File: src/rtl/sram_pkg.sv
// Shared definitions for the SPI-to-SRAM logger: writer states, bus constants
// and small constant helpers.
package sram_pkg;

  localparam int unsigned SRAM_ADDR_W = 18;
  localparam logic [3:0]  BS_ALL_OFF  = 4'hF;

  typedef enum logic [1:0] {
    WR_IDLE  = 2'd0,
    WR_SETUP = 2'd1,
    WR_WRITE = 2'd2,
    WR_HOLD  = 2'd3
  } wr_state_e;

  function automatic int unsigned max3(input int unsigned a, input int unsigned b,
                                       input int unsigned c);
    int unsigned m;
    m = a;
    if (b > m) m = b;
    if (c > m) m = c;
    return m;
  endfunction

  // Active-low byte-select mask for a word holding cnt bytes: lanes at or
  // above cnt were never filled and stay disabled.
  function automatic logic [3:0] lane_mask(input logic [2:0] cnt);
    logic [3:0] m;
    m = '0;
    for (int unsigned i = 0; i < 4; i++) begin
      m[i] = (i >= 32'(cnt));
    end
    return m;
  endfunction

endpackage

File: src/rtl/spi_sram_logger_if.sv
// Async SRAM write-side bus: address, data, pad enable and active-low strobes.
interface spi_sram_logger_if
  import sram_pkg::*;
#(
  parameter int unsigned ADDR_W = SRAM_ADDR_W
);
  logic [ADDR_W-1:0] sram_addr;
  logic [31:0]       sram_dout;
  logic              sram_d_oe;
  logic [3:0]        sram_bs_n;
  logic              sram_ce_n;
  logic              sram_we_n;
  logic              sram_oe_n;

  modport master (
    output sram_addr, sram_dout, sram_d_oe, sram_bs_n,
           sram_ce_n, sram_we_n, sram_oe_n
  );

  modport slave (
    input sram_addr, sram_dout, sram_d_oe, sram_bs_n,
          sram_ce_n, sram_we_n, sram_oe_n
  );
endinterface

File: src/rtl/sram_write_ctrl.sv
// Async SRAM write-cycle sequencer: latches a word and lane mask on start,
// then runs SETUP -> WRITE -> HOLD with one shared phase down-counter.
// All bus outputs are registered and derived from the next state.
module sram_write_ctrl
  import sram_pkg::*;
#(
  parameter int unsigned SETUP_CYCLES = 1,
  parameter int unsigned WE_CYCLES    = 3,
  parameter int unsigned HOLD_CYCLES  = 1
) (
  input  logic        clk,
  input  logic        reset,
  input  logic        start,
  input  logic [31:0] word,
  input  logic [3:0]  mask,
  output logic [31:0] dout,
  output logic [3:0]  bs_n,
  output logic        ce_n,
  output logic        we_n,
  output logic        d_oe,
  output logic        busy,
  output logic        done
);

  localparam int unsigned MAX_C = max3(SETUP_CYCLES, WE_CYCLES, HOLD_CYCLES);
  localparam int unsigned PH_W  = (MAX_C > 1) ? $clog2(MAX_C) : 1;
  localparam logic [PH_W-1:0] SETUP_LD = PH_W'(SETUP_CYCLES - 1);
  localparam logic [PH_W-1:0] WE_LD    = PH_W'(WE_CYCLES - 1);
  localparam logic [PH_W-1:0] HOLD_LD  = PH_W'(HOLD_CYCLES - 1);

  wr_state_e       state_q, state_d;
  logic [PH_W-1:0] phase_q, phase_d;
  logic [31:0]     dout_q, dout_d;
  logic [3:0]      bs_n_q, bs_n_d;
  logic            ce_n_q, ce_n_d;
  logic            we_n_q, we_n_d;
  logic            d_oe_q, d_oe_d;

  // Next-state, phase reload and registered bus strobes.
  always_comb begin
    state_d = state_q;
    phase_d = phase_q;
    dout_d  = dout_q;
    bs_n_d  = bs_n_q;
    unique case (state_q)
      WR_IDLE: begin
        if (start) begin
          state_d = WR_SETUP;
          phase_d = SETUP_LD;
          dout_d  = word;
          bs_n_d  = mask;
        end
      end
      WR_SETUP: begin
        if (phase_q == '0) begin
          state_d = WR_WRITE;
          phase_d = WE_LD;
        end else begin
          phase_d = phase_q - PH_W'(1);
        end
      end
      WR_WRITE: begin
        if (phase_q == '0) begin
          state_d = WR_HOLD;
          phase_d = HOLD_LD;
        end else begin
          phase_d = phase_q - PH_W'(1);
        end
      end
      WR_HOLD: begin
        if (phase_q == '0) begin
          state_d = WR_IDLE;
          phase_d = '0;
        end else begin
          phase_d = phase_q - PH_W'(1);
        end
      end
      default: begin
        state_d = WR_IDLE;
        phase_d = '0;
      end
    endcase
    ce_n_d = (state_d == WR_IDLE);
    we_n_d = (state_d != WR_WRITE);
    d_oe_d = (state_d != WR_IDLE);
    if (state_d == WR_IDLE) bs_n_d = BS_ALL_OFF;
  end

  // State and bus registers, synchronous reset to an idle bus.
  always_ff @(posedge clk) begin
    if (reset) begin
      state_q <= WR_IDLE;
      phase_q <= '0;
      dout_q  <= '0;
      bs_n_q  <= BS_ALL_OFF;
      ce_n_q  <= 1'b1;
      we_n_q  <= 1'b1;
      d_oe_q  <= 1'b0;
    end else begin
      state_q <= state_d;
      phase_q <= phase_d;
      dout_q  <= dout_d;
      bs_n_q  <= bs_n_d;
      ce_n_q  <= ce_n_d;
      we_n_q  <= we_n_d;
      d_oe_q  <= d_oe_d;
    end
  end

  assign dout = dout_q;
  assign bs_n = bs_n_q;
  assign ce_n = ce_n_q;
  assign we_n = we_n_q;
  assign d_oe = d_oe_q;
  assign busy = (state_q != WR_IDLE);
  assign done = (state_q == WR_HOLD) && (phase_q == '0);

endmodule

File: src/rtl/spi_sram_logger.sv
// SPI byte stream to async SRAM logger: packs bytes little-endian into
// 32-bit words (with flush of partial words), double-buffers one pending
// word against the running write cycle, and tracks address/full/count.
module spi_sram_logger
  import sram_pkg::*;
#(
  parameter int unsigned       ADDR_W       = SRAM_ADDR_W,
  parameter logic [ADDR_W-1:0] BASE_ADDR    = '0,
  parameter logic [ADDR_W-1:0] LAST_ADDR    = '1,
  parameter int unsigned       SETUP_CYCLES = 1,
  parameter int unsigned       WE_CYCLES    = 3,
  parameter int unsigned       HOLD_CYCLES  = 1
) (
  input  logic                  clk,
  input  logic                  reset,
  input  logic [7:0]            byte_data,
  input  logic                  byte_valid,
  output logic                  byte_ready,
  input  logic                  flush,
  spi_sram_logger_if.master     sram,
  output logic                  full,
  output logic [ADDR_W:0]       words_written
);

  logic [31:0]       pack_q, pack_d;
  logic [2:0]        cnt_q, cnt_d;
  logic              pend_q, pend_d;
  logic [3:0]        mask_q, mask_d;
  logic [ADDR_W-1:0] addr_q, addr_d;
  logic              full_q, full_d;
  logic [ADDR_W:0]   ww_q, ww_d;
  logic              ready_q, ready_d;

  logic              accept;
  logic              wr_start;
  logic              wr_busy;
  logic              wr_done;
  logic              busy_next;
  logic [31:0]       wr_dout;
  logic [3:0]        wr_bs_n;
  logic              wr_ce_n;
  logic              wr_we_n;
  logic              wr_d_oe;

  // Packer, flush, hand-off and address/full bookkeeping. Order matters:
  // hand-off frees the pack register first, then a byte lands, then flush
  // sees the updated count, and a HOLD exit at LAST_ADDR discards all.
  always_comb begin
    pack_d   = pack_q;
    cnt_d    = cnt_q;
    pend_d   = pend_q;
    mask_d   = mask_q;
    addr_d   = addr_q;
    full_d   = full_q;
    ww_d     = ww_q;
    wr_start = 1'b0;
    accept   = byte_valid && ready_q;

    if (pend_q && !wr_busy && !full_q) begin
      wr_start = 1'b1;
      pend_d   = 1'b0;
      cnt_d    = '0;
      pack_d   = '0;
    end

    if (accept) begin
      pack_d[{cnt_d[1:0], 3'b000} +: 8] = byte_data;
      cnt_d = cnt_d + 3'd1;
      if (cnt_d == 3'd4) begin
        pend_d = 1'b1;
        mask_d = '0;
      end
    end

    if (flush && !full_q && !pend_d && (cnt_d != '0)) begin
      pend_d = 1'b1;
      mask_d = lane_mask(cnt_d);
    end

    if (wr_done) begin
      ww_d = ww_q + (ADDR_W+1)'(1);
      if (addr_q == LAST_ADDR) begin
        full_d = 1'b1;
        pend_d = 1'b0;
        cnt_d  = '0;
        pack_d = '0;
      end else begin
        addr_d = addr_q + ADDR_W'(1);
      end
    end

    // Ready is registered from next-cycle state so byte_valid never reaches it.
    busy_next = wr_start || (wr_busy && !wr_done);
    ready_d   = !full_d && !(pend_d && busy_next);
  end

  // Logger state registers with synchronous reset.
  always_ff @(posedge clk) begin
    if (reset) begin
      pack_q  <= '0;
      cnt_q   <= '0;
      pend_q  <= 1'b0;
      mask_q  <= BS_ALL_OFF;
      addr_q  <= BASE_ADDR;
      full_q  <= 1'b0;
      ww_q    <= '0;
      ready_q <= 1'b1;
    end else begin
      pack_q  <= pack_d;
      cnt_q   <= cnt_d;
      pend_q  <= pend_d;
      mask_q  <= mask_d;
      addr_q  <= addr_d;
      full_q  <= full_d;
      ww_q    <= ww_d;
      ready_q <= ready_d;
    end
  end

  sram_write_ctrl #(
    .SETUP_CYCLES (SETUP_CYCLES),
    .WE_CYCLES    (WE_CYCLES),
    .HOLD_CYCLES  (HOLD_CYCLES)
  ) u_wr (
    .clk   (clk),
    .reset (reset),
    .start (wr_start),
    .word  (pack_q),
    .mask  (mask_q),
    .dout  (wr_dout),
    .bs_n  (wr_bs_n),
    .ce_n  (wr_ce_n),
    .we_n  (wr_we_n),
    .d_oe  (wr_d_oe),
    .busy  (wr_busy),
    .done  (wr_done)
  );

  assign sram.sram_addr = addr_q;
  assign sram.sram_dout = wr_dout;
  assign sram.sram_d_oe = wr_d_oe;
  assign sram.sram_bs_n = wr_bs_n;
  assign sram.sram_ce_n = wr_ce_n;
  assign sram.sram_we_n = wr_we_n;
  assign sram.sram_oe_n = 1'b1;

  assign byte_ready    = ready_q;
  assign full          = full_q;
  assign words_written = ww_q;

endmodule

File: src/flat_wrapper.sv
// flat-port wrapper written by rule: the top's interface ports become plain ports
module spi_sram_logger_flat import sram_pkg::*;
#(
  parameter int unsigned       ADDR_W       = SRAM_ADDR_W,
  parameter logic [ADDR_W-1:0] BASE_ADDR    = '0,
  parameter logic [ADDR_W-1:0] LAST_ADDR    = '1,
  parameter int unsigned       SETUP_CYCLES = 1,
  parameter int unsigned       WE_CYCLES    = 3,
  parameter int unsigned       HOLD_CYCLES  = 1
)
  (clk, reset, byte_data, byte_valid, byte_ready, flush, full, words_written, sram_sram_addr, sram_sram_dout, sram_sram_d_oe, sram_sram_bs_n, sram_sram_ce_n, sram_sram_we_n, sram_sram_oe_n);
  spi_sram_logger_if #(.ADDR_W(ADDR_W)) sram_i ();
  input  logic clk;
  input  logic reset;
  input  logic [7:0] byte_data;
  input  logic byte_valid;
  output logic byte_ready;
  input  logic flush;
  output logic full;
  output logic [ADDR_W:0] words_written;
  output wire logic [$bits(sram_i.sram_addr)-1:0] sram_sram_addr;
  output wire logic [$bits(sram_i.sram_dout)-1:0] sram_sram_dout;
  output wire logic [$bits(sram_i.sram_d_oe)-1:0] sram_sram_d_oe;
  output wire logic [$bits(sram_i.sram_bs_n)-1:0] sram_sram_bs_n;
  output wire logic [$bits(sram_i.sram_ce_n)-1:0] sram_sram_ce_n;
  output wire logic [$bits(sram_i.sram_we_n)-1:0] sram_sram_we_n;
  output wire logic [$bits(sram_i.sram_oe_n)-1:0] sram_sram_oe_n;
  assign sram_sram_addr = sram_i.sram_addr;
  assign sram_sram_dout = sram_i.sram_dout;
  assign sram_sram_d_oe = sram_i.sram_d_oe;
  assign sram_sram_bs_n = sram_i.sram_bs_n;
  assign sram_sram_ce_n = sram_i.sram_ce_n;
  assign sram_sram_we_n = sram_i.sram_we_n;
  assign sram_sram_oe_n = sram_i.sram_oe_n;
  spi_sram_logger #(.ADDR_W(ADDR_W), .BASE_ADDR(BASE_ADDR), .LAST_ADDR(LAST_ADDR), .SETUP_CYCLES(SETUP_CYCLES), .WE_CYCLES(WE_CYCLES), .HOLD_CYCLES(HOLD_CYCLES)) u_core (.clk(clk), .reset(reset), .byte_data(byte_data), .byte_valid(byte_valid), .byte_ready(byte_ready), .flush(flush), .sram(sram_i), .full(full), .words_written(words_written));
endmodule
File: config.mk
export PLATFORM = asap7
export DESIGN_NAME = spi_sram_logger_flat
export DESIGN_NICKNAME = d
export VERILOG_FILES = /design/src/rtl/sram_pkg.sv /design/src/rtl/spi_sram_logger_if.sv /design/src/rtl/sram_write_ctrl.sv /design/src/rtl/spi_sram_logger.sv /design/src/flat_wrapper.sv
export SDC_FILE = /design/constraint.sdc
export NUM_CORES = 1
export LEC_CHECK = 0
export BUFFER_PORTS_ARGS = -buffer_cell BUFx3_ASAP7_75t_R
export CORE_MARGIN = 1.2
export CORE_UTILIZATION = 55
export CORNER = BC
export CTS_BUF_LIST = BUFx8_ASAP7_75t_R BUFx16f_ASAP7_75t_R
export DETAILED_ROUTE_END_ITERATION = 10
export GPL_TIMING_DRIVEN = 0
export MAX_ROUTING_LAYER = M5
export PLACE_DENSITY = 0.91
export SLEW_MARGIN = 10
export SYNTH_ARGS = -nofsm -noshare
export SYNTH_HDL_FRONTEND = slang
export SYNTH_SLANG_ARGS = --single-unit
File: constraint.sdc
# times in ps, capacitances in fF
create_clock -name clk -period 415 [get_ports clk]
set_input_delay 62.25 -clock clk [delete_from_list [all_inputs] [get_ports clk]]
set_output_delay 62.25 -clock clk [all_outputs]
set_load 2 [all_outputs]
# Word-level counts from Yosys, hierarchy flattened
# Cells that the tools add are included.
[totals] mem_bits_ro=0 ramBits=0 output_inout_bits=79 memories=0 register_bits=122 elab_cells=94 in_bits=12 latchBits=0
[op_classes] n_div=0 n_mul=0 shifts=2 muxes=30 n_addsub=5 magnitude_cmp=4 eq_ne=7 n_reduce_logical=30 bitwise_logic=1
[ops] op="$mux W32" n=4
[ops] op="$bwmux W32" n=1
[ops] op="$shift A8 B7 Y32 const A" n=1
[ops] op="$shiftx A8 B7 Y32" n=1
[ops] op="$add A19 B1 Y19 const B" n=1
[ops] op="$add A18 B1 Y18 const B" n=1
[ops] op="$eq A18 B18 Y1 const B" n=1
[ops] op="$mux W2" n=7
[ops] op="$mux W3" n=4
[ops] op="$mux W4" n=3
[ops] op="$logic_and A1 B1 Y1" n=10
[ops] op="$mux W1" n=9
[ops] op="$pmux W2 S4" n=1
[ops] op="$reduce_bool A2 Y1" n=4
[ops] op="$neg A5 Y7" n=1
[ops] op="$ge A1 B3 Y1 const A" n=2
[ops] op="$ge A2 B3 Y1 const A" n=2
[ops] op="$logic_not A1 Y1" n=6
[ops] op="$logic_not A2 Y1" n=3
[ops] op="$pmux W2 S3" n=1
[ops] op="$reduce_and A2 Y1" n=3
[ops] op="$eq A2 B2 Y1 const B" n=2
[ops] op="$ne A2 B2 Y1 const B" n=2
[ops] op="$reduce_or A2 Y1" n=2
[ops] op="other kinds (7)" n=7

# Logic depth before layout (Yosys ltp)
# Gate-level depths: netlist of the first run.
[depth] ltp_word=18 ltp_mapped=7 mapped_depth_nobuf=5

# By module
# From an unflattened synthesis of the first run, not the netlist that was laid out.
[unflattened] hier_cells=633 hier_area_um2=79.169
[by_module_without_submodules] module="spi_sram_logger" cells_per_inst=433 seq_area_each_um2=23.036 area_each_um2=53.217 instances=1
[by_module_without_submodules] module="sram_write_ctrl" cells_per_inst=200 seq_area_each_um2=12.539 area_each_um2=25.952 instances=1

# Least setup slack after synthesis of the first run
# Ideal clock, no wire load.
[synth_timing] path_type="register to register" from="reg u_core.addr_q[0] (netlist: u_core.sram.sram_addr[0])" to="reg u_core.addr_q[13] (netlist: u_core.sram.sram_addr[13])" synth_period_minus_slack_ps=215.6 path_buffers=1 t_arrival_ps=200.4 setup_time_ps=15.2 t_required_ps=399.8 path_stages_with_launch=7 path_slack_ps=199.4 cell_sequence="DFFHQNx1 > BUFx6f > OR5x1 > OR5x1 > OR4x2 > OAI21x1 > AND3x2"
[synth_between] elab_chain_cells=3 word_cells_on_any_way=4 classes_between="1 x add/sub; 1 x eq/ne; 1 x bitwise; 1 x reduce/logical"
[synth_rtl] element="start, declared" line_no="spi_sram_logger.sv:29" source="logic [ADDR_W-1:0] addr_q, addr_d;"
[synth_rtl] element="start signal, assigned" line_no="spi_sram_logger.sv:113" source="addr_q <= addr_d;"
[synth_rtl] element="parallel branches: the longest is 3 deep, another holds $add A18 B1 Y18"
# Several ways; the timed one is not identified.
# A chain may end at the register's enable or synchronous reset.

# Worst setup path after layout of the first run
[layout_timing] from="reg u_core.u_wr.phase_q[1]" to="reg u_core.ww_q[10] (netlist: u_core.words_written[10])"
[layout_between] elab_chain_cells=2
[layout_rtl] element="start, declared" line_no="sram_write_ctrl.sv:32" source="logic [PH_W-1:0] phase_q, phase_d;"
[layout_rtl] element="start signal, assigned" line_no="sram_write_ctrl.sv:101" source="phase_q <= phase_d;"
[layout_rtl] element="$logic_not A2 Y1" line_no="sram_write_ctrl.sv:116" source="assign done = (state_q == WR_HOLD) && (phase_q == '0);"
[layout_rtl] element="$logic_and A1 B1 Y1" line_no="sram_write_ctrl.sv:116"
[layout_rtl] element="end signal, assigned" line_no="spi_sram_logger.sv:115" source="ww_q <= ww_d;"
[layout_rtl] element="end, declared" line_no="spi_sram_logger.sv:31" source="logic [ADDR_W:0] ww_q, ww_d;"
# Every way passes these cells.

==> impl_summary.txt, run 1 <==
----------------------------------------------------
[Outcome]
  Run status ... completed

[Timing]
  Final count of negative-setup-slack endpoints ... 0
  Worst Slack Setup Final ... 184 ps
  Period minus WS final ... 231 ps
  Unrepaired setup endpoints after global routing ... no
  Number of max-slew violations in the final report ... 0
  Layout Skew ... between 6 and 7 ps
  Rel. slew slack ... ~83%
  Setup TNS after final layout ... 0 ps
  Ratio of final minimum period to clock period ... a little under three fifths
  Peak Freq ... 4330 MHz
  Fin. Hold Viols ... 0
  Transition time at the pin with the least slew margin ... roughly 56 ps

[Critical path]
  Sort of element at the end of the critical path ... register
  Worst setup SP type ... register
  Timing endpoint of the critical path ... u_core.words_written[10]
  FF-to-FF setup slack ... 184 ps
  Worst R2R Start ... u_core.u_wr.phase_q[1]
  R2r worst-path depth ... 6
  Arrival @ worst endpoint ... roughly 280 ps
  Launching element of the worst setup path ... u_core.u_wr.phase_q[1]
  Critical R2R Capture ... u_core.words_written[10]
  Start-to-end type of the worst setup path ... register to register
  Required time reported for the critical path endpoint ... about 460 ps
  Crit path max fanout ... 10

[Routing]
  Via count ... 5,756
  Wire length on M4 ... around 140 um
  Wire length on M2 ... about 610 um
  Drc violations ... 0
  Routed wire length ... 1570 um
  DRC marker count from the first detailed-route iteration ... 150
  Number of iterations in the first detailed-routing pass ... 4
  M3 routed wirelength ... 772 um
  Routed vias/inst ... ~7
  Average wire per cell in the routed design ... approximately 1.9 um
  Remaining number of nets flagged by the antenna check after routing ... 0

[Clock tree]
  Buffer levels on the longest clock path ... 2
  Post CTS Setup Buffer Count ... 0
  Cell at the root of the clock tree ... BUFx8
  Insertion delay to the later sink of the worst-skew pair ... approximately 59 ps
  H-Tree Level Count ... 4
  Post-CTS resize count ... 0
  Clock tree from TritonCTS ... done
  Count of hold-fix buffers inserted at cts ... 0
  Clock tree sinks ... between 100 and 150
  Number of buffers created by CTS ... 17
  Clock Pin Slew Worst Setup and Hold Paths ... about 9.3 ps

[Logic synthesis]
  Number of cells produced by synthesis ... 630
  Synth warn ... 1
  Number of distinct library cell variants in the gate-level netlist after synthesis ... 33
  Post-synthesis share of cell area spent on and, or, nand and nor gates ... 25.1%
  Synthesized net count ... approximately 640
  Post-synthesis instance area ... just under 80 um^2
  Share of synthesized registers carrying an async set or reset ... 0%
  Post-synthesis xor/xnor area fraction ... under 10%
  Post-synthesis area per instance ... approximately 0.13 um^2
  Register bit count reported by yosys ... about 120
  Compound-Gate Fraction of Synth Area ... 18.6%
  Primary FF master, synth ... DFFHQNx1
  Combinational family with the most area after synthesis ... simple AND/OR/NAND/NOR gates
  Share of synthesized area occupied by flip-flops and latches ... ~45%
  Area share of fa/ha/maj cells after synthesis ... 0%

[Floorplanning]
  Initial core utilization ... between 50% and 60%
  Die extent in y ... between 10 and 15 um
  # IOs ... slightly above 90
  Row count ... 43
  Die area ... around 210 um^2
  Floorplan core area ... 139 um^2
  Die span in x ... 14.4 um

[Job]
  Count of max-cap constraint violations ... 0

[Placed design]
  Count of port buffers added during placement ... 88
  Routability congestion estimate from global placement ... between 0.6 and 0.7
  Placement-stage worst setup slack ... 185 ps
  DP HPWL ... between 1000 and 1500 um

[Global routing]
  Vias in the first global route ... 5,435
  Global-route usage over all layers ... about an eighth
  Maximum number of pins on one net before global-route repair ... 17
  Remaining global-route overflow ... 0
  Wire length of the first global-routing pass ... about 2500 um

[Cells and area]
  Total Nets Final ... ~750
  Proportion of layout cells with a drive suffix above 1 ... just under 40%
  Fill cells ... 618
  Area growth, synth to finish ... 22.5%
  Diodes inserted ... 0

[Power and ir drop]
  Power after layout ... between 1 and 1.5 mW
  Maximum ir drop on the vdd rail ... just over 7000 uV
  Static leakage power ... about 67 nW
  Pwr/cell area ... 15,300 nW/um^2

[Min path]
  Type of the most critical hold path ... input pin to register

----------------------------------------------------
[how the worst min path moves through the flow]
| stage | startpoint | end | slack, ps | depth (start not counted) |
|---|---|---|---|---|
| 2_1_floorplan | u_core.words_written[14] | u_core.words_written[14] | 39 | 1 |
| 3_3_place_gp | u_core.words_written[14] | u_core.words_written[14] | 40 | 1 |
| 3_5_place_dp | u_core.words_written[14] | u_core.words_written[14] | 42 | 1 |
| 4_1_cts | reset | u_core.full | 22 | 2 |
| 5_1_grt | reset | u_core.full | 22 | 2 |
| 6_report | reset | u_core.full | 22 | 2 |
[flip-flops by register name, indices dropped and copies added (netlist names)]
signal and count:
u_core.byte_ready 1, u_core.cnt_q 3, u_core.full 1, u_core.mask_q 4, u_core.pack_q 32, u_core.pend_q 1, u_core.sram.sram_addr 18, u_core.u_wr.bs_n 4
u_core.u_wr.ce_n 1, u_core.u_wr.d_oe 1, u_core.u_wr.dout 32, u_core.u_wr.phase_q 2, u_core.u_wr.state_q 2, u_core.u_wr.we_n 1, u_core.words_written 19
[cell type report]
cell class                 count  area (um^2)  area share [%]
tap                           86         2.51            2.57
clock inverter                10        0.802           0.823
buffer                        32         2.41            2.47
tie                            1       0.0437          0.0449
multi-input combinational    354         36.2            37.1
timing repair buffer          88         7.70            7.90
clock buffer                  22         6.91            7.09
inverter                     121         5.29            5.43
sequential                   122         35.6            36.5
[kinds of logic after synthesis]
logic type | count (synthesis)
AO/OA/AOI/OAI | 128
XOR/XNOR | 9
buffers and inverters | 153
flip-flops | 122
other | 1
AND/OR/NAND/NOR | 217
[metal layers]
metal / global-route usage (%) / part of all wire [%]
M7: - / 0
M4: 3.45 / 8.9
M2: 20.1 / 39
M5: 3.01 / 3.2
M6: - / 0
M3: 19.0 / 49
[cells in the mapped netlist (16+ instances only)]
library cell    n  area [um^2]
DFFHQNx1      122         35.6
INVx1         121         5.29
NAND2x1        61         5.34
AND3x1         50         4.37
OA211x2        49         5.72
AND2x2         33         2.89
OA21x2         32         3.27
BUFx2          31         2.26
OR3x1          20         1.75
OAI21x1        16         1.87
[through the flow]
stage | instances | hold WS, ps | utilization [%] | instance area (um^2)
6_report | 836 | 22.2 | 70.3 | 97.4
5_1_grt | 836 | 21.9 | 70.3 | 97.4
4_1_cts | 836 | 21.7 | 70.3 | 97.4
3_5_place_dp | 804 | 41.6 | 64.7 | 89.7
3_3_place_gp | 804 | 40.0 | 64.7 | 89.7
2_1_floorplan | 630 | 38.7 | - | 79.5
[cell usage in the layout, fill, tap and decap left out, types with 3 or more instances in the layout]
| cell type | synthesis | layout |
|---|---|---|
| DFFHQNx1 | 122 | 122 |
| INVx1 | 121 | 121 |
| BUFx3 | 0 | 88 |
| NAND2x1 | 61 | 61 |
| AND3x1 | 50 | 50 |
| OA211x2 | 49 | 49 |
| AND2x2 | 33 | 33 |
| OA21x2 | 32 | 32 |
| BUFx2 | 31 | 31 |
| BUFx16f | 0 | 21 |
| OR3x1 | 20 | 20 |
| OAI21x1 | 16 | 16 |
| OR5x1 | 12 | 12 |
| OR4x1 | 12 | 12 |
| AO21x1 | 12 | 12 |
| OR2x2 | 9 | 9 |
| NOR2x1 | 9 | 9 |
| AOI21x1 | 8 | 8 |
| XNOR2x2 | 7 | 7 |
| AO221x1 | 5 | 5 |
| INVx3 | 0 | 4 |
| NOR3x1 | 3 | 3 |
| OA31x2 | 3 | 3 |
| INVx2 | 0 | 3 |
[critical path, cell delays in order, from the launching register on]
cell and delay (ps):
DFFHQNx1 47, INVx1 22, OR5x1 44, BUFx2 29, OR5x1 43, NAND2x1 11, OA211x2 21
[report_power, final]
group          internal [mW]  switching, mW  total [mW]
logic                  0.114          0.125       0.239
clock network          0.487          0.233       0.720
registers              0.510         0.0233       0.533
Note: power is estimated with default switching activity, not from simulation.
==> run 2: changes to the inputs <==
Clock period 415 ps to 220 ps, I/O delays scaled along.
==> run 2 against run 1 <==
  * Power up 89%
  * Non-clock buffer count grew 14
  * Sequential cell count is the same
  * Sequential share of layout area is 0.43 points lower
  * Count of clock-buffer cells in the layout unchanged
  * Final area grew 1.2%
  * Die area stayed put
==> impl_summary.txt, run 2 (same netlist as run 1, synthesis figures left out) <==
----------------------------------------------------
[Clock tree]
  Clock Pin Slew Worst Setup and Hold Paths ... ~9.5 ps
  Clock tree from TritonCTS ... done
  Number of buffers created by CTS ... 17
  Cell at the root of the clock tree ... BUFx8
  Buffer levels on the longest clock path ... 2
  Insertion delay to the later sink of the worst-skew pair ... just under 60 ps
  H-Tree Level Count ... 4
  Clock tree sinks ... around 120

[Power and ir drop]
  Pwr/cell area ... 28,600 nW/um^2
  Static leakage power ... approximately 68 nW
  Maximum ir drop on the vdd rail ... 13,300 uV

[Placed design]
  Routability congestion estimate from global placement ... between 0.6 and 0.7
  Count of port buffers added during placement ... a little under 90
  Placement-stage worst setup slack ... -8.60 ps
  DP HPWL ... roughly 1200 um
  DP Cell Count ... between 800 and 900

[Cells and area]
  Proportion of layout cells with a drive suffix above 1 ... between 40% and 50%
  Most common library cell in the layout ignoring fill and taps ... DFFHQNx1
  Total Nets Final ... between 700 and 800
  Most used cells in the layout excluding fill and tap cells ... DFFHQNx1 (121), INVx1 (119), BUFx3 (97)
  Layout Cells excl Fill ... 850
  Diodes inserted ... 0
  Final core area utilization ... 71.2%
  Area growth, synth to finish ... 24.1%

[Global routing]
  Global-route usage over all layers ... between 10% and 20%
  Vias in the first global route ... 5,467
  Wire length of the first global-routing pass ... 2560 um
  Remaining global-route overflow ... 0
  Maximum number of pins on one net before global-route repair ... 17

[Routing]
  Routed vias/inst ... about 7
  M3 routed wirelength ... between 700 and 800 um
  Number of iterations in the first detailed-routing pass ... 4
  DRC marker count from the first detailed-route iteration ... about 180
  Wire length on M2 ... around 610 um
  Remaining number of nets flagged by the antenna check after routing ... 0
  Via count ... 5,816
  Wire length on M4 ... about 140 um
  Routed wire length ... about 1600 um
  Highest Signal Layer ... M5
  Average wire per cell in the routed design ... about 1.9 um
  Drc violations ... 0

[Critical path]
  Critical R2R Capture ... u_core.sram.sram_addr[13]
  Buf/Inv on CP ... 0
  Most Frequent Cell on Critical Path ... OR5x1
  Worst R2R Start ... u_core.sram.sram_addr[1]
  Required time reported for the critical path endpoint ... 267 ps
  R2r worst-path depth ... 5
  Worst path max stage delay ... about 46 ps
  FF-to-FF setup slack ... between 1 and 1.5 ps
  Sort of element at the end of the critical path ... register
  Top Family by Delay on Critical Path ... simple AND/OR/NAND/NOR gates
  Start-to-end type of the worst setup path ... register to register
  Crit path max fanout ... 6
  CP max-delay cell ... DFFHQNx1
  Worst setup SP type ... register
  Arrival @ worst endpoint ... 265 ps
  Cells traversed along the worst timing path ... OR5x1 > OR5x1 > OR4x2 > OAI21x1 > AND3x2

[Timing]
  Rel. slew slack ... around 83%
  Peak Freq ... roughly 4600 MHz
  Period minus WS final ... about 220 ps
  Fin. Hold Viols ... 0
  Layout Skew ... between 7 and 8 ps
  Final count of negative-setup-slack endpoints ... 0
  Worst Slack Setup Final ... between 1 and 1.5 ps
  Number of max-slew violations in the final report ... 0
  Ratio of final minimum period to clock period ... between 90% and 100%
  Transition time at the pin with the least slew margin ... about 55 ps
  Unrepaired setup endpoints after global routing ... yes

[Floorplanning]
  Die extent in y ... approximately 14 um
  Die area ... around 210 um^2
  Row count ... 43
  Initial core utilization ... a little under three fifths
  # IOs ... 91
  Floorplan core area ... between 100 and 150 um^2
  Die span in x ... around 14 um

[Min path]
  Cell depth of the worst hold path ... 3
  HP Start ... reset
  End point of the worst hold path ... u_core.full
  Type of the most critical hold path ... input pin to register

[Outcome]
  Run status ... completed

[Job]
  Count of max-cap constraint violations ... 0

----------------------------------------------------
-- run 2: changes by cell type in the layout (fill, tap and decap cells not counted) --
cell,delta
DFFHQNx1,-1
BUFx3,+9
INVx2,+2
BUFx2,+5
INVx1,-2
OR4x2,+1
OR4x1,-1
DFFHQNx2,+1
-- run 2: cell type report --
class | count | area [um^2]
sequential | 122 | 35.6
multi-input combinational | 354 | 36.2
fill | 620 | 39.9
tie | 1 | 0.0437
inverter | 121 | 5.32
clock inverter | 10 | 0.802
clock buffer | 22 | 6.91
timing repair buffer | 102 | 8.79
tap | 86 | 2.51
buffer | 32 | 2.46
-- run 2: layer usage --
metal	GRT usage [%]	vias up
M1	-	2329
M2	20.4	3074
M3	19.1	359
M4	3.34	54
M5	3.01	0
M6	-	0
M7	-	-
-- run 2: report_power, final --
group	internal (mW)	total [mW]	switching, mW
clock network	0.919	1.36	0.439
logic	0.220	0.460	0.239
registers	0.962	1.01	0.0434
total	2.10	2.82	0.722
-- run 2: worst max path at each step --
stage	start	to	slack [ps]	cells past startpoint
after floorplan	u_core.sram.sram_addr[0]	u_core.sram.sram_addr[13]	4	6
after global placement	u_core.u_wr.phase_q[1]	u_core.words_written[15]	-7	6
after detailed placement	u_core.u_wr.phase_q[1]	u_core.words_written[15]	-9	6
after CTS	u_core.u_wr.phase_q[0]	u_core.words_written[15]	0.07	6
after global routing	u_core.sram.sram_addr[0]	u_core.sram.sram_addr[7]	-2	7
final	u_core.sram.sram_addr[1]	u_core.sram.sram_addr[13]	1	5
-- run 2: what timing repair did --
item / CTS / global route
hold buffers: 6 / 3
setup buffers: 2 / 3
hold endpoints to repair: 7 / 3
pin swaps: 1 / 0
gates resized for setup: 2 / 6
endpoints found under the setup margin: 30 / 37
-- run 2: per-stage QoR --
stage / TNS, ps / hold slack, ps / power (mW) / instance area [um^2]
finish: 0 / 5.06 / 2.82 / 98.6
global route: -3.01 / 5.59 / 2.88 / 98.6
CTS: 0 / 0.292 / 2.83 / 98.1
detailed placement: -73.3 / 41.6 / 1.48 / 89.7
global placement: -32.3 / 40.0 / 1.47 / 89.7
floorplan: 0 / 38.7 / 1.36 / 79.5
-- run 2: tightest hold or removal path: stages --
cell     delay [ps]
BUFx2            10
BUFx2            19
AOI21x1          11
==> run 3: changes to the inputs <==
Clock period 220 ps to 250 ps, I/O delays scaled along.
==> run 3 against run 2 <==
  * Wire length shrank 1.1%
  * First-iteration DRC count down 6.5%
  * Maximum frequency is 4.9% lower
  * Setup slack improved by 19 ps
  * Largest cell class unchanged
  * Final area fell by 1.2%
==> impl_summary.txt, run 3 (same netlist as run 1, synthesis figures left out) <==
----------------------------------------------------
[Routing]
  M3 routed wirelength ... 774 um
  DRC marker count from the first detailed-route iteration ... 172
  Routed vias/inst ... about 7
  Via count ... 5,850
  Remaining number of nets flagged by the antenna check after routing ... 0
  Wire length on M4 ... ~140 um
  Wire length on M2 ... between 600 and 700 um
  Drc violations ... 0
  Number of iterations in the first detailed-routing pass ... 3
  Routed wire length ... 1570 um
  Average wire per cell in the routed design ... around 1.9 um

[Power and ir drop]
  Maximum ir drop on the vdd rail ... around 12,000 uV
  Static leakage power ... 66.8 nW
  Pwr/cell area ... between 20,000 and 30,000 nW/um^2

[Clock tree]
  Clock tree sinks ... 122
  Post-CTS resize count ... 0
  H-Tree Level Count ... 4
  Clock tree from TritonCTS ... done
  Clock Pin Slew Worst Setup and Hold Paths ... around 9.2 ps
  Buffer levels on the longest clock path ... 2
  Insertion delay to the later sink of the worst-skew pair ... about 60 ps
  Number of buffers created by CTS ... 17
  Cell at the root of the clock tree ... BUFx8

[Outcome]
  Run status ... completed

[Floorplanning]
  Row count ... 43
  Floorplan core area ... around 140 um^2
  # IOs ... a little over 90
  Die extent in y ... 14.4 um
  Initial core utilization ... 57.4%
  Die area ... between 200 and 250 um^2
  Die span in x ... between 10 and 15 um

[Critical path]
  Most Frequent Cell on Critical Path ... OR5x1
  Cells traversed along the worst timing path ... INVx1 > OR5x1 > BUFx2 > OR5x1 > NAND2x1 > OA211x2
  Sort of element at the end of the critical path ... register
  Buf/Inv on CP ... 2
  Top Family by Delay on Critical Path ... simple AND/OR/NAND/NOR gates
  Launching element of the worst setup path ... u_core.u_wr.phase_q[1]
  Critical R2R Capture ... u_core.words_written[10]
  Worst setup SP type ... register
  FF-to-FF setup slack ... roughly 20 ps
  Required time reported for the critical path endpoint ... 298 ps
  Worst path max stage delay ... approximately 47 ps
  Worst R2R Start ... u_core.u_wr.phase_q[1]
  Crit path max fanout ... 10
  Start-to-end type of the worst setup path ... register to register
  Arrival @ worst endpoint ... approximately 280 ps
  CP max-delay cell ... DFFHQNx1
  R2r worst-path depth ... 6

[Job]
  Count of max-cap constraint violations ... 0

[Global routing]
  Global-route usage over all layers ... 12.2%
  Maximum number of pins on one net before global-route repair ... 17
  Vias in the first global route ... 5,444
  Remaining global-route overflow ... 0
  Wire length of the first global-routing pass ... 2540 um

[Placed design]
  Routability congestion estimate from global placement ... 0.607
  DP HPWL ... 1180 um
  Count of port buffers added during placement ... between 80 and 90
  DP Cell Count ... ~800

[Min path]
  HP Start ... byte_data[5]
  End point of the worst hold path ... u_core.pack_q[13]
  Type of the most critical hold path ... input pin to register
  Cell depth of the worst hold path ... 2

[Cells and area]
  Total area of multi-input combinational cells ... approximately 36 um^2
  Most common library cell in the layout ignoring fill and taps ... DFFHQNx1
  Most used cells in the layout excluding fill and tap cells ... DFFHQNx1 (122), INVx1 (121), BUFx3 (88)
  Total Nets Final ... between 700 and 800
  Register area ... 35.6 um^2
  Diodes inserted ... 0
  Proportion of layout cells with a drive suffix above 1 ... roughly 40%
  Fill cells ... between 600 and 700
  Area growth, synth to finish ... 22.6%
  Layout Cells excl Fill ... 837

[Timing]
  Number of max-slew violations in the final report ... 0
  Setup TNS after final layout ... 0 ps
  Final count of negative-setup-slack endpoints ... 0
  Transition time at the pin with the least slew margin ... 55.9 ps
  Rel. slew slack ... 82.5%
  Peak Freq ... approximately 4300 MHz
  Ratio of final minimum period to clock period ... just over 90%
  Unrepaired setup endpoints after global routing ... no
  Period minus WS final ... 230 ps
  Layout Skew ... roughly 6.6 ps
  Fin. Hold Viols ... 0

----------------------------------------------------
==> run 3: changes by cell type in the layout (fill, tap and decap cells not counted), sizes merged <==
cell and delta:
BUF -13
==> run 3: how the worst max path moves through the flow <==
| stage | endpoint | slack [ps] | cells after the start |
|---|---|---|---|
| finish | u_core.words_written[10] | 20 | 6 |
| global route | u_core.words_written[15] | 17 | 6 |
| CTS | u_core.words_written[15] | 21 | 6 |
| detailed placement | u_core.words_written[15] | 21 | 6 |
| global placement | u_core.words_written[15] | 23 | 6 |
| floorplan | u_core.sram.sram_addr[13] | 34 | 6 |
==> run 3: cell type report <==
cell class / count / share of cell area [%]
tie: 1 / 0.0449
multi-input combinational: 354 / 37.1
sequential: 122 / 36.5
buffer: 32 / 2.47
tap: 86 / 2.57
timing repair buffer: 89 / 7.97
inverter: 121 / 5.43
clock buffer: 22 / 7.09
clock inverter: 10 / 0.822
==> run 3: repair_timing <==
action | in CTS | in global routing
setup buffers | 0 | 0
hold buffers | 1 | 0
hold endpoints to repair | 1 | 0
==> run 3: routing by layer <==
metal / global-route usage (%) / vias to the layer above / part of all wire, %
M7: - / - / 0
M6: - / 0 / 0
M5: 3.01 / 0 / 3.2
M4: 3.38 / 59 / 9.0
M3: 19.0 / 378 / 49
M2: 20.2 / 3110 / 39
M1: - / 2303 / -
==> run 3: metrics by stage <==
| stage | cell area (um^2) | total power [mW] | hold slack (ps) | setup slack [ps] | utilization, % |
|---|---|---|---|---|---|
| global route | 97.5 | 2.53 | 3.00 | 17.1 | 70.4 |
| CTS | 97.5 | 2.48 | 2.98 | 20.9 | 70.4 |
| detailed placement | 89.7 | 1.30 | 41.6 | 21.4 | 64.7 |
| floorplan | 79.5 | 1.20 | 38.7 | 34.4 | - |
| finish | 97.5 | 2.48 | 3.97 | 20.1 | 70.4 |
| global placement | 89.7 | 1.29 | 40.0 | 23.5 | 64.7 |
==> run 3: where the power goes <==
| group | internal [mW] | switching (mW) | total, mW |
|---|---|---|---|
| clock | 0.809 | 0.386 | 1.20 |
| combinational | 0.189 | 0.208 | 0.397 |
| sequential | 0.846 | 0.0386 | 0.885 |
| total | 1.84 | 0.633 | 2.48 |
